[config.mk]
export PLATFORM = asap7
export DESIGN_NAME = rf_wb_arbiter_flat
export DESIGN_NICKNAME = d
export VERILOG_FILES = /design/src/rtl/rf_arb_pkg.sv /design/src/rtl/rf_wb_arbiter_if.sv /design/src/rtl/rf_wb_arbiter_rr_arbiter.sv /design/src/rtl/rf_wb_arbiter.sv /design/src/flat_wrapper.sv
export SDC_FILE = /design/constraint.sdc
export NUM_CORES = 1
export LEC_CHECK = 0
export ABC_AREA = 1
export BUFFER_PORTS_ARGS = -buffer_cell BUFx4_ASAP7_75t_R
export CAP_MARGIN = 25
export CORE_MARGIN = 2
export CORE_UTILIZATION = 31
export CORNER = WC
export CTS_CLUSTER_SIZE = 8
export DETAILED_ROUTE_END_ITERATION = 16
export PLACE_DENSITY_LB_ADDON = 0.12
export SLEW_MARGIN = 25
export SYNTH_ARGS = -nofsm -noshare
export SYNTH_HDL_FRONTEND = slang
export SYNTH_SLANG_ARGS = --single-unit
[constraint.sdc]
# times in ps, capacitances in fF
create_clock -name clk -period 465 [get_ports clk]
set_input_delay 23.25 -clock clk [delete_from_list [all_inputs] [get_ports clk]]
set_output_delay 23.25 -clock clk [all_outputs]
set_load 2 [all_outputs]
[src/rtl/rf_arb_pkg.sv]
// Shared constants, write-port control payload and round-robin helper for the
// register-file write-back arbiter.
package rf_arb_pkg;

  localparam int unsigned REG_COUNT  = 32;
  localparam int unsigned REG_ADDR_W = 5;

  localparam logic [REG_ADDR_W-1:0] ZERO_REG = '0;

  // Registered write-port control toward the register file
  typedef struct packed {
    logic                  we;
    logic [REG_ADDR_W-1:0] dest;
  } wb_ctrl_t;

  // Pointer moves to the requester after the one just granted
  function automatic int unsigned rr_next_ptr(input int unsigned idx,
                                              input int unsigned num);
    int unsigned nxt;
    nxt = idx + 32'd1;
    if (nxt >= num) nxt = 32'd0;
    return nxt;
  endfunction

endpackage

[src/rtl/rf_wb_arbiter_if.sv]
// Write-back requester bus, register-file write port and decode scoreboard
// signals of rf_wb_arbiter; master = execution/decode side, slave = arbiter.
interface rf_wb_arbiter_if
  import rf_arb_pkg::*;
#(
  parameter int unsigned WIDTH   = 32,
  parameter int unsigned NUM_REQ = 3
);

  logic [NUM_REQ-1:0]            req_valid;
  logic [NUM_REQ*REG_ADDR_W-1:0] req_dest;
  logic [NUM_REQ*WIDTH-1:0]      req_data;
  logic [NUM_REQ-1:0]            req_ready;

  logic                          write_enable;
  logic [REG_ADDR_W-1:0]         Destination_select;
  logic [WIDTH-1:0]              DATA;

  logic                          reserve_valid;
  logic [REG_ADDR_W-1:0]         reserve_dest;
  logic [REG_ADDR_W-1:0]         Source_select_0;
  logic [REG_ADDR_W-1:0]         Source_select_1;
  logic                          hazard_0;
  logic                          hazard_1;
  logic [REG_COUNT-1:0]          busy;

  modport master (
    output req_valid, req_dest, req_data,
    output reserve_valid, reserve_dest, Source_select_0, Source_select_1,
    input  req_ready, write_enable, Destination_select, DATA,
    input  hazard_0, hazard_1, busy
  );

  modport slave (
    input  req_valid, req_dest, req_data,
    input  reserve_valid, reserve_dest, Source_select_0, Source_select_1,
    output req_ready, write_enable, Destination_select, DATA,
    output hazard_0, hazard_1, busy
  );

endinterface

[src/rtl/rf_wb_arbiter_rr_arbiter.sv]
// Round-robin grant logic: one-hot grant searched from the pointer upward,
// plus the pointer value to load when the grant is accepted.
module rr_arbiter
  import rf_arb_pkg::*;
#(
  parameter int unsigned NUM_REQ = 3,
  parameter int unsigned PTR_W   = $clog2(NUM_REQ)
) (
  input  logic [NUM_REQ-1:0] valid,
  input  logic [PTR_W-1:0]   ptr,
  input  logic               accept,
  output logic [NUM_REQ-1:0] grant,
  output logic [PTR_W-1:0]   grant_idx,
  output logic [PTR_W-1:0]   ptr_next
);

  logic        found;
  int unsigned cand;

  always_comb begin
    grant     = '0;
    grant_idx = '0;
    found     = 1'b0;
    cand      = 32'd0;
    for (int unsigned k = 0; k < NUM_REQ; k++) begin
      cand = 32'(ptr) + k;
      if (cand >= NUM_REQ) cand = cand - NUM_REQ;
      if (!found && valid[PTR_W'(cand)]) begin
        found                = 1'b1;
        grant[PTR_W'(cand)]  = 1'b1;
        grant_idx            = PTR_W'(cand);
      end
    end
    ptr_next = (accept && found) ? PTR_W'(rr_next_ptr(32'(grant_idx), NUM_REQ)) : ptr;
  end

endmodule

[src/rtl/rf_wb_arbiter.sv]
// Register-file write-back arbiter: round-robin grant, registered write port
// and a busy scoreboard for RAW hazards (built when RF_WB_SCOREBOARD_EN is defined).
module rf_wb_arbiter
  import rf_arb_pkg::*;
#(
  parameter int unsigned WIDTH   = 32,
  parameter int unsigned NUM_REQ = 3
) (
  input  logic                 clk,
  input  logic                 reset,
  input  logic                 flush,
  rf_wb_arbiter_if.slave       bus
);

  localparam int unsigned PTR_W = $clog2(NUM_REQ);

  logic [PTR_W-1:0]      ptr_q;
  logic [PTR_W-1:0]      ptr_d;
  logic [PTR_W-1:0]      grant_idx;
  logic [NUM_REQ-1:0]    grant;
  logic                  accept;
  logic [REG_ADDR_W-1:0] sel_dest;
  logic [WIDTH-1:0]      sel_data;
  wb_ctrl_t              ctrl_q;
  logic [WIDTH-1:0]      data_q;

  // A grant taken during flush is still handshaken but never written
  assign accept = (|grant) & ~flush;

  rr_arbiter #(.NUM_REQ(NUM_REQ), .PTR_W(PTR_W)) u_rr (
    .valid     (bus.req_valid),
    .ptr       (ptr_q),
    .accept    (accept),
    .grant     (grant),
    .grant_idx (grant_idx),
    .ptr_next  (ptr_d)
  );

  assign bus.req_ready = grant;
  assign sel_dest      = bus.req_dest[32'(grant_idx)*REG_ADDR_W +: REG_ADDR_W];
  assign sel_data      = bus.req_data[32'(grant_idx)*WIDTH +: WIDTH];

  // Output stage: writes to x0 load the payload but never strobe the port
  always_ff @(posedge clk or negedge reset) begin
    if (!reset) begin
      ptr_q  <= '0;
      ctrl_q <= '0;
      data_q <= '0;
    end else begin
      ptr_q <= ptr_d;
      if (accept) begin
        ctrl_q.we   <= (sel_dest != ZERO_REG);
        ctrl_q.dest <= sel_dest;
        data_q      <= sel_data;
      end else begin
        ctrl_q.we   <= 1'b0;
      end
    end
  end

  assign bus.write_enable       = ctrl_q.we;
  assign bus.Destination_select = ctrl_q.dest;
  assign bus.DATA               = data_q;

`ifdef RF_WB_SCOREBOARD_EN
  logic [REG_COUNT-1:0] busy_q;
  logic [REG_COUNT-1:0] busy_d;

  // Set after clear so a fresh reservation survives a same-cycle retire
  always_comb begin
    busy_d = busy_q;
    if (ctrl_q.we) busy_d[ctrl_q.dest] = 1'b0;
    if (bus.reserve_valid && (bus.reserve_dest != ZERO_REG))
      busy_d[bus.reserve_dest] = 1'b1;
    if (flush) busy_d = '0;
  end

  always_ff @(posedge clk or negedge reset) begin
    if (!reset) busy_q <= '0;
    else        busy_q <= busy_d;
  end

  assign bus.busy     = busy_q;
  assign bus.hazard_0 = (bus.Source_select_0 != ZERO_REG) & busy_q[bus.Source_select_0];
  assign bus.hazard_1 = (bus.Source_select_1 != ZERO_REG) & busy_q[bus.Source_select_1];
`else
  logic unused_sb;
  assign unused_sb    = ^{bus.reserve_valid, bus.reserve_dest,
                          bus.Source_select_0, bus.Source_select_1};
  assign bus.busy     = '0;
  assign bus.hazard_0 = 1'b0;
  assign bus.hazard_1 = 1'b0;
`endif

endmodule

[src/flat_wrapper.sv]
// flat-port wrapper written by rule: the top's interface ports become plain ports
module rf_wb_arbiter_flat import rf_arb_pkg::*;
#(
  parameter int unsigned WIDTH   = 32,
  parameter int unsigned NUM_REQ = 3
)
  (clk, reset, flush, bus_req_valid, bus_req_dest, bus_req_data, bus_reserve_valid, bus_reserve_dest, bus_Source_select_0, bus_Source_select_1, bus_req_ready, bus_write_enable, bus_Destination_select, bus_DATA, bus_hazard_0, bus_hazard_1, bus_busy);
  rf_wb_arbiter_if #(.WIDTH(WIDTH), .NUM_REQ(NUM_REQ)) bus_i ();
  input  logic clk;
  input  logic reset;
  input  logic flush;
  input wire logic [$bits(bus_i.req_valid)-1:0] bus_req_valid;
  input wire logic [$bits(bus_i.req_dest)-1:0] bus_req_dest;
  input wire logic [$bits(bus_i.req_data)-1:0] bus_req_data;
  input wire logic [$bits(bus_i.reserve_valid)-1:0] bus_reserve_valid;
  input wire logic [$bits(bus_i.reserve_dest)-1:0] bus_reserve_dest;
  input wire logic [$bits(bus_i.Source_select_0)-1:0] bus_Source_select_0;
  input wire logic [$bits(bus_i.Source_select_1)-1:0] bus_Source_select_1;
  output wire logic [$bits(bus_i.req_ready)-1:0] bus_req_ready;
  output wire logic [$bits(bus_i.write_enable)-1:0] bus_write_enable;
  output wire logic [$bits(bus_i.Destination_select)-1:0] bus_Destination_select;
  output wire logic [$bits(bus_i.DATA)-1:0] bus_DATA;
  output wire logic [$bits(bus_i.hazard_0)-1:0] bus_hazard_0;
  output wire logic [$bits(bus_i.hazard_1)-1:0] bus_hazard_1;
  output wire logic [$bits(bus_i.busy)-1:0] bus_busy;
  assign bus_i.req_valid = bus_req_valid;
  assign bus_i.req_dest = bus_req_dest;
  assign bus_i.req_data = bus_req_data;
  assign bus_i.reserve_valid = bus_reserve_valid;
  assign bus_i.reserve_dest = bus_reserve_dest;
  assign bus_i.Source_select_0 = bus_Source_select_0;
  assign bus_i.Source_select_1 = bus_Source_select_1;
  assign bus_req_ready = bus_i.req_ready;
  assign bus_write_enable = bus_i.write_enable;
  assign bus_Destination_select = bus_i.Destination_select;
  assign bus_DATA = bus_i.DATA;
  assign bus_hazard_0 = bus_i.hazard_0;
  assign bus_hazard_1 = bus_i.hazard_1;
  assign bus_busy = bus_i.busy;
  rf_wb_arbiter #(.WIDTH(WIDTH), .NUM_REQ(NUM_REQ)) u_core (.clk(clk), .reset(reset), .flush(flush), .bus(bus_i));
endmodule
==> flow_summary.json, run 1 <==
{
  "drive_gt1_frac": 0.5508,
  "nNetsFinal": 742,
  "postRouteAntennaNets": 0,
  "relSlewSlack": 0.3687,
  "hold_class": "in2reg",
  "grt_pass1_wl_mm": 2.303,
  "hold_viol_final": 0,
  "start_kind": "register",
  "synth-compound-area-share": 0.3951,
  "worst_ir_drop_vdd_mv": 2.727,
  "ys_warn_count": 1,
  "worstPathMaxFanout": 10,
  "drv_slew": 0,
  "placed_cells": 665,
  "leakage_nw": 818.5,
  "syn_inst": 380,
  "ys_seq_area_frac": 0.3371,
  "cts_buffer_depth": 2,
  "num_io_pins": 208,
  "path_clk_slew_ps": 35,
  "clk_latency_ps": 83,
  "rsz0062_at_grt": "yes",
  "overflow": 0,
  "crit_arrival_ps": 586,
  "max_cap_violations": 0,
  "fin_cells": 698,
  "worstPathRequired_ps": 543,
  "die_w_um": 16.05,
  "diodes": 0,
  "grt_pass1_vias": 4059,
  "avgSynthCellArea_um2": 0.1184,
  "port_buffers": 157,
  "num_rows": 44,
  "fin_crit_sh": 1.092,
  "status": "finished, violations left",
  "grt_usage": 0.07126,
  "fmax_mhz": 1969,
  "fp.coreArea_um2": 142.4,
  "dpl-instance-area_um2": 65.41,
  "yosysUniqueCellTypes": 25,
  "period_minus_slack_ps": 507.9,
  "final_cell_area_um2": 70.57,
  "worst_pin_slew_ps": 202.0,
  "die_h_um": 16.05,
  "critPathCaptureType": "register",
  "wl_per_cell_um": 2.248,
  "die-area_um2": 257.4,
  "finalSetupViolations": 43,
  "syn_to_final_growth_pct": 56.89,
  "place_hpwl_mm": 1.213,
  "drc": 0,
  "route.vias.total": 4186,
  "violations": "negative setup slack",
  "powerDensity_nw_per_um2": 11290,
  "synth-simple-area-share": 0.1044,
  "vias_per_cell": 5.997,
  "routed_wl_mm": 1.569,
  "initialDrtViolationCount": 58,
  "fin_ws_ps": -42.90,
  "yosys.area_share.adder": 0,
  "initial_core_util": 0.3158,
  "cts_tree": "done",
  "synth-xor-area-share": 0,
  "drtPass1Iterations": 3,
  "path_class": "reg2reg",
  "final_core_util": 0.4955,
  "grt_max_degree": 41,
  "synth_comb_area_leader": "compound AO/OA/AOI/OAI gates",
  "cts_htree_levels": 2,
  "ys_ff_latch": 40,
  "numClockSinks": 40,
  "mappedNetlistArea_um2": 44.98,
  "fin_skew_ps": 4.997,
  "gp_congestion": 0.5539,
  "cts-root-buf": "BUFx4",
  "cts_made_buffers": 5
}
-- state kept, by name (all words and copies together) (netlist names) --
signal                         flops
u_core.bus.DATA                   32
u_core.bus.Destination_select      5
u_core.bus.write_enable            1
u_core.ptr_q                       2
-- power by group --
group | total, mW | internal (mW) | switching (mW)
logic | 0.592 | 0.346 | 0.246
registers | 0.154 | 0.141 | 0.0132
clock network | 0.0502 | 0.0241 | 0.0261
total | 0.797 | 0.511 | 0.285
-- timing repair --
item,4_1_cts,5_1_grt
hold buffers,4,0
gates cloned,2,4
endpoints found under the setup margin,42,42
setup buffers,9,10
hold endpoints to repair,41,0
pin swaps,15,18
-- worst max-delay path: stages, from the launching register on --
cell,delay [ps]
DFFASRHQNx1,98
BUFx6f,43
BUFx6f,29
NOR3x1,24
NOR2x1,27
NAND2x2,23
NAND2x2,19
OAI21x1,35
NOR2x2,33
BUFx6f,40
BUFx12f,30
OA21x2,36
OA21x2,26
OA21x2,36
-- final cells by class --
class	count	area, um^2
Fill cell	796	71.85
Inverter	55	2.697
Tap cell	88	2.566
Clock buffer	8	0.8311
Multi-Input combinational cell	223	23.09
Tie cell	74	3.237
Sequential cell	40	15.16
Timing Repair Buffer	210	22.98
-- synthesized netlist by cell type, drive strengths merged --
library cell,count,area (um^2)
AND2,5,0.4374
AND5,3,0.3499
AO21,69,6.036
AO22,1,0.1312
AOI21,3,0.3499
BUF,60,4.695
DFFASRHQN,40,15.16
INV,55,2.566
NAND2,13,1.429
NAND3,3,0.4811
NOR2,11,1.021
NOR3,5,0.8019
OA21,96,9.798
OAI21,10,1.166
OAI22,2,0.2916
OR3,2,0.1750
TIEHI,1,0.04374
TIELO,1,0.04374
-- placed cells by master, fill, tap and decap left out, types with 9 or more instances in the layout --
master and instances:
INVx1 49, TIELOx1 34, BUFx4 159, TIEHIx1 40, DFFASRHQNx1 40, AO21x1 69
BUFx2 20, OAI21x1 10, NOR2x1 9, OA21x2 96, BUFx6f 26
-- path summary, 6_finish.rpt --
kind	start	end	slack, ps	cells past startpoint
worst max register to register	u_core.ptr_q[0]$_DFFE_PN0P_	u_core.bus.DATA[1]$_DFFE_PN0P_	-43	13
worst min-delay path	bus_req_dest[13]	u_core.bus.Destination_select[3]$_DFFE_PN0P_	7	4
worst max-delay path	u_core.ptr_q[0]$_DFFE_PN0P_	u_core.bus.DATA[1]$_DFFE_PN0P_	-43	13
max in group asynchronous	reset	u_core.bus.DATA[23]$_DFFE_PN0P_	405	4
min in group asynchronous	reset	u_core.bus.DATA[18]$_DFFE_PN0P_	14	4
worst min register to register	u_core.bus.Destination_select[2]$_DFFE_PN0P_	u_core.bus.Destination_select[2]$_DFFE_PN0P_	114	2
-- per-stage QoR --
| stage | TNS, ps | hold slack, ps | total power [mW] | setup WS (ps) |
|---|---|---|---|---|
| final | -1516 | 6.598 | 0.7966 | -42.90 |
| after global routing | -2204 | 0.2936 | 0.8308 | -63.54 |
| after CTS | -1188 | 2.035 | 0.7554 | -35.06 |
| after detailed placement | -1089 | 64.36 | 0.6680 | -33.86 |
| after global placement | -866.0 | 64.12 | 0.6661 | -27.75 |
| after floorplan | -1330 | -4.998 | 0.5294 | -44.81 |
-- logic make-up after synthesis --
family / Yosys count
flops: 40
buf+inv: 115
other cells: 2
simple gates: 42
compound gates: 181
-- layer usage --
layer	wire length [um]	part of all wire	track usage
M2	562	0.36	0.1369
M5	142	0.091	0.03925
M3	699	0.45	0.1372
M4	164	0.10	0.03666
M6	0	0	0
M7	0	0	0
Note: power is estimated with default switching activity, not from simulation.
==> run 2: changes to the inputs <==
- ABC_AREA: 1 -> unset
==> flow_summary.json, run 2 <==
{
  "status": "finished, final reports clean",
  "layout_common_cells": "BUFx4 (162), AOI21x1 (65), INVx1 (41)",
  "numClockSinks": 40,
  "worst_pin_slew_ps": 128.4,
  "drc": 0,
  "crit_arrival_ps": 500,
  "synth_top_area_share": 0.3444,
  "ys_warn_count": 1,
  "critPathCaptureType": "register",
  "mappedNetlistArea_um2": 44.03,
  "pre_cts_ws_ps": 20.03,
  "cts_htree_levels": 2,
  "die-area_um2": 253.4,
  "diodes": 0,
  "worstPathMaxFanout": 35,
  "fmax_mhz": 2253,
  "wl_per_cell_um": 2.022,
  "finalSetupViolations": 0,
  "avgSynthCellArea_um2": 0.1251,
  "fin_setup_tns_ps": 0,
  "grt_pass1_wl_mm": 1.953,
  "routed_wl_mm": 1.288,
  "port_buffers": 157,
  "path_class": "reg2reg",
  "drv_slew": 0,
  "synth_common_cells": "AOI21x1 (65), BUFx2 (47), INVx1 (42), AND2x2 (40), DFFASRHQNx1 (40)",
  "initial_core_util": 0.3207,
  "worstPathRequired_ps": 521,
  "fin_crit_sh": 0.9546,
  "fin_ws_ps": 21.12,
  "worst_ir_drop_vdd_mv": 1.679,
  "fin_skew_ps": 5.709,
  "max_cap_violations": 0,
  "synth_flop_cell": "DFFASRHQNx1",
  "die_w_um": 15.92,
  "syn_to_final_growth_pct": 43.84,
  "cts-root-buf": "BUFx4",
  "route.vias.total": 3664,
  "nFillCells": 803,
  "relSlewSlack": 0.5988,
  "cts_made_buffers": 5,
  "hold_viol_final": 0,
  "overflow": 0,
  "drtPass1Iterations": 3,
  "rsz0062_at_grt": "no",
  "nNetsFinal": 684,
  "ys_top_cells_by_area": "DFFASRHQNx1 (34%), AOI21x1 (17%), OA211x2 (8.7%), AND2x2 (7.9%), BUFx2 (7.8%)",
  "powerDensity_nw_per_um2": 4618,
  "cts_buffer_depth": 2,
  "drive_gt1_frac": 0.4955,
  "cts_tree": "done",
  "vias_per_cell": 5.752,
  "num_io_pins": 208,
  "synth_top_cell_by_area": "DFFASRHQNx1",
  "grt_usage": 0.06090,
  "ys_seq_area_frac": 0.3444,
  "syn_inst": 352,
  "mostFrequentLayoutCell": "BUFx4",
  "die_h_um": 15.92,
  "start_kind": "register",
  "grt_max_degree": 41,
  "num_rows": 43,
  "cts_setup_buffers": 0,
  "grt_pass1_vias": 3684,
  "clk_latency_ps": 81,
  "yosysMostFrequentCell": "AOI21x1",
  "fp.coreArea_um2": 137.3,
  "period_minus_slack_ps": 443.9,
  "ys_ff_latch": 40,
  "gp_congestion": 0.5372,
  "async_reset_ff_frac": 1.000,
  "postRouteAntennaNets": 0,
  "initialDrtViolationCount": 41,
  "largest_reg_flops": 32,
  "place_hpwl_mm": 1.092,
  "leakage_nw": 665.4,
  "hold_class": "in2reg",
  "path_clk_slew_ps": 35,
  "yosysUniqueCellTypes": 27
}
## run 2: cell types whose count changed in the layout (fill, tap and decap cells not counted), sizes merged, moves of 4 or more
cell / delta
OA21: -89
AOI21: +62
AO21: -57
AND2: +36
BUF: -36
OA211: +33
NAND2: +19
INV: -10
OAI21: -9
NOR2: -6
NOR3: -5
OR2: +4
## run 2: worst paths after layout
kind	from	end	slack [ps]	depth (start not counted)
worst max register to register	u_core.ptr_q[0]$_DFFE_PN0P_	u_core.bus.write_enable$_DFF_PN0_	21	8
worst max-delay path	u_core.ptr_q[0]$_DFFE_PN0P_	u_core.bus.write_enable$_DFF_PN0_	21	8
max in group asynchronous	reset	u_core.bus.Destination_select[3]$_DFFE_PN0P_	409	4
worst min-delay path	bus_req_data[66]	u_core.bus.DATA[2]$_DFFE_PN0P_	10	4
worst min register to register	u_core.bus.DATA[7]$_DFFE_PN0P_	u_core.bus.DATA[7]$_DFFE_PN0P_	82	1
min in group asynchronous	reset	u_core.bus.DATA[18]$_DFFE_PN0P_	15	4
## run 2: stage by stage
stage               std cells  power [mW]    util  hold WS (ps)  area, um^2
floorplan                 424      0.1944       -        -4.998       47.18
global placement          628      0.2472  0.4540         62.45       62.33
detailed placement        628      0.2479  0.4540         61.28       62.33
CTS                       638      0.2968  0.4618         8.430       63.41
global route              637      0.3067  0.4613         6.857       63.34
finish                    637      0.2925  0.4613         10.41       63.34
## run 2: area by class of cell
type | count | area, um^2 | area share
Tie cell | 74 | 3.237 | 0.05110
Inverter | 45 | 2.085 | 0.03292
Clock buffer | 7 | 0.7873 | 0.01243
Multi-Input combinational cell | 210 | 21.90 | 0.3458
Timing Repair Buffer | 175 | 17.66 | 0.2788
Tap cell | 86 | 2.508 | 0.03959
Sequential cell | 40 | 15.16 | 0.2394
## run 2: power breakdown
part	switching, mW	internal [mW]
logic	0.0652	0.0773
clock network	0.0246	0.0239
registers	0.0109	0.0901
## run 2: logic make-up (layout without fill, tap and decap cells)
family,after synthesis,in the layout,share of synthesized area
buffers and inverters,100,227,0.1563
other,2,74,0.001987
DFF,40,40,0.3444
and+or+nand+nor,87,87,0.1762
AOI/OAI and AO/OA,123,123,0.3212
## run 2: worst max-delay path, cell delays in order (launching register included)
cell	delay [ps]
DFFASRHQNx1	103
AO21x1	44
AND2x4	31
OR2x6	42
INVx5	37
AO221x1	54
AO21x1	29
AO222x2	41
OA31x2	37
## run 2: what timing repair did
| item | 4_1_cts | 5_1_grt |
|---|---|---|
| setup endpoints to repair | 0 | 1 |
| hold endpoints to repair | 40 | 0 |
| hold buffers | 3 | 0 |
## run 2: per-layer routing
layer | up-vias | GRT usage | wire length [um]
M7 | - | 0 | 0
M6 | 0 | 0 | 0
M5 | 0 | 0.03561 | 157
M4 | 116 | 0.03950 | 180
M3 | 249 | 0.1104 | 520
M2 | 1852 | 0.1168 | 430
M1 | 1447 | - | -
==> run 3: changes to the inputs <==
- SYNTH_HIERARCHICAL: unset -> 1
- SYNTH_MINIMUM_KEEP_SIZE: unset -> 0
==> flow_summary.json, run 3 <==
{
  "busiest_layer": "M2",
  "synth_top_area_share": 0.3744,
  "drc": 0,
  "critPathCapture": "u_core/bus.DATA[26]$_DFFE_PN0P_",
  "cp_common_cell": "INVx2",
  "syn_to_final_growth_pct": 54.36,
  "worstPathRequired_ps": 520,
  "wl_per_cell_um": 2.197,
  "r2r_start": "u_core/ptr_q[0]$_DFF_PN0_",
  "worstRegToRegCells": 10,
  "numClockSinks": 40,
  "cts-root-buf": "BUFx4",
  "netSwitchingFraction": 0.3318,
  "layout_common_cells": "BUFx4 (162), AO21x1 (42), OA21x2 (41)",
  "ys_top_cells_by_area": "DFFASRHQNx1 (37%), AO221x1 (12%), OA21x2 (10%), BUFx2 (9.4%), AO21x1 (9.1%)",
  "p_switching_uw": 185.4,
  "drtPass1Iterations": 4,
  "fin_skew_ps": 4.960,
  "yosysUniqueCellTypes": 25,
  "fin_ws_ps": -16.92,
  "cts_tree": "done",
  "postRouteAntennaNets": 0,
  "avgSynthCellArea_um2": 0.1246,
  "cts_htree_levels": 2,
  "critPathCaptureType": "register",
  "routed_wl_mm": 1.369,
  "worstPathMaxFanout": 18,
  "cts_buffer_depth": 2,
  "ys_ff_latch": 40,
  "use_m4": 0.03463,
  "finalSetupViolations": 38,
  "grt_usage": 0.06828,
  "violations": "negative setup slack",
  "fmax_mhz": 2075,
  "rrSetupSlack_ps": -17,
  "path_clk_slew_ps": 37,
  "route.vias.total": 3850,
  "power.internal_uw": 372.6,
  "num_io_pins": 208,
  "ys_seq_area_frac": 0.3744,
  "place_hpwl_mm": 1.129,
  "max_cap_violations": 0,
  "use_m2": 0.1334,
  "drv_slew": 0,
  "combPwrFrac": 0.613,
  "yosysMostFrequentCell": "BUFx2",
  "largest_reg_flops": 32,
  "status": "finished, violations left",
  "crit_chain": "INVx2 > INVx2 > AND2x4 > OAI21x1 > OA211x2 > OR3x1 > NAND2x2 > BUFx6f > AO221x1 > OA21x2",
  "nNetsFinal": 673,
  "worst_pin_slew_ps": 108.2,
  "fin_crit_sh": 1.036,
  "final_core_util": 0.4980,
  "worst_ir_drop_vdd_mv": 2.163,
  "relSlewSlack": 0.6619,
  "overflow": 0,
  "mappedNetlistArea_um2": 40.50,
  "die_w_um": 15.43,
  "leakage_nw": 696.1,
  "synth_common_cells": "BUFx2 (52), INVx1 (45), AO21x1 (42), OA21x2 (41)",
  "grt_pass1_vias": 3703,
  "clk_latency_ps": 81,
  "async_reset_ff_frac": 1.000,
  "critPathMaxStageDelay_ps": 91,
  "cts_made_buffers": 5,
  "num_rows": 41,
  "initial_core_util": 0.3226,
  "vias_per_cell": 6.180,
  "fp.coreArea_um2": 125.5,
  "synth_top_cell_by_area": "DFFASRHQNx1",
  "crit_arrival_ps": 537,
  "hold_viol_final": 0,
  "path_class": "reg2reg",
  "die_h_um": 15.43,
  "hold_class": "in2reg",
  "synth_flop_cell": "DFFASRHQNx1",
  "clock_power_share": 0.109,
  "grt_max_degree": 41,
  "initialDrtViolationCount": 105,
  "rsz0062_at_grt": "yes",
  "pre_cts_ws_ps": -40.05,
  "mostFrequentLayoutCell": "BUFx4",
  "drive_gt1_frac": 0.5527,
  "period_minus_slack_ps": 481.9,
  "ys_warn_count": 34,
  "cp_slowest_cell": "DFFASRHQNx1",
  "start_kind": "register",
  "diodes": 0,
  "report.power.total_uw": 558.7,
  "syn_inst": 325,
  "powerDensity_nw_per_um2": 8937,
  "port_buffers": 157,
  "r2r-end": "u_core/bus.DATA[26]$_DFFE_PN0P_",
  "pwr-share-seq": 0.278,
  "startpoint": "u_core/ptr_q[0]$_DFF_PN0_",
  "m3_usage": 0.1241,
  "gp_congestion": 0.5489,
  "die-area_um2": 238.1,
  "grt_pass1_wl_mm": 2.064
}
==> run 3: cell count changes after synthesis, sizes merged, moves of 4 or more <==
| cell | change |
|---|---|
| AOI21 | -64 |
| NAND2 | -29 |
| BUF | +5 |
| AO22 | +5 |
| AO221 | +29 |
| AO21 | +31 |
| NOR2 | -4 |
| OA211 | -30 |
| OA21 | +34 |
| OR2 | -4 |
==> run 3: how the worst min path moves through the flow <==
stage	start	endpoint	slack, ps	depth (start not counted)
global route	bus_req_data[60]	u_core/bus.DATA[28]$_DFFE_PN0P_	5	3
global placement	reset	u_core/bus.DATA[0]$_DFFE_PN0P_	62	1
detailed placement	reset	u_core/bus.DATA[0]$_DFFE_PN0P_	63	1
CTS	bus_req_data[60]	u_core/bus.DATA[28]$_DFFE_PN0P_	8	3
finish	bus_req_data[60]	u_core/bus.DATA[28]$_DFFE_PN0P_	10	3
floorplan	reset	u_core/bus.DATA[0]$_DFFE_PN0P_	-5	0
==> run 3: through the flow <==
| stage | TNS [ps] | instance area, um^2 | hold WS, ps | instances |
|---|---|---|---|---|
| 2_1_floorplan | -1404 | 44.12 | -4.998 | 397 |
| 5_1_grt | -888.6 | 62.52 | 5.095 | 623 |
| 3_5_place_dp | -1353 | 59.98 | 62.56 | 604 |
| 3_3_place_gp | -1338 | 59.98 | 61.61 | 604 |
| 4_1_cts | -466.6 | 62.26 | 7.656 | 622 |
| 6_report | -286.5 | 62.52 | 9.517 | 623 |
==> run 3: critical path: cells and delay by family, from the launching register on <==
family | cells | cell delay (ps)
simple gates | 3 | 130
flops | 1 | 91
buf+inv | 3 | 86
compound gates | 4 | 141
==> run 3: final cells by class <==
class	instances	area, um^2
Tap cell	82	2.391
Multi-Input combinational cell	176	18.55
Tie cell	74	3.237
Fill cell	746	63.01
Sequential cell	40	15.16
Inverter	47	2.245
Clock buffer	8	1.094
Timing Repair Buffer	196	19.84
==> run 3: metal layers <==
layer  vias up  wire [um]
M6           0          0
M5           0        157
M1        1428          -
M3         295        579
M2        1997        489
M4         130        143
M7           -          0
==> run 3: repair_timing <==
action	4_1_cts	5_1_grt
setup buffers	4	1
endpoints found under the setup margin	40	40
hold buffers	6	0
pin swaps	2	1
endpoints found under the hold margin	42	0
==> run 3: kinds of logic (layout without fill, tap and decap cells) <==
group,count (synthesis),count (layout),share of synthesized area
buffers and inverters,107,251,0.1706
AO/OA/AOI/OAI,129,129,0.3510
other,2,74,0.002160
flip-flops,40,40,0.3744
AND/OR/NAND/NOR,47,47,0.1019
==> run 3: power groups by stage <==
stage	sequential (mW)	combinational, mW	clock, mW
detailed placement	0.158	0.335	0
floorplan	0.157	0.217	0
global route	0.157	0.363	0.0642
CTS	0.155	0.345	0.0622
global placement	0.158	0.335	0
finish	0.155	0.343	0.0609
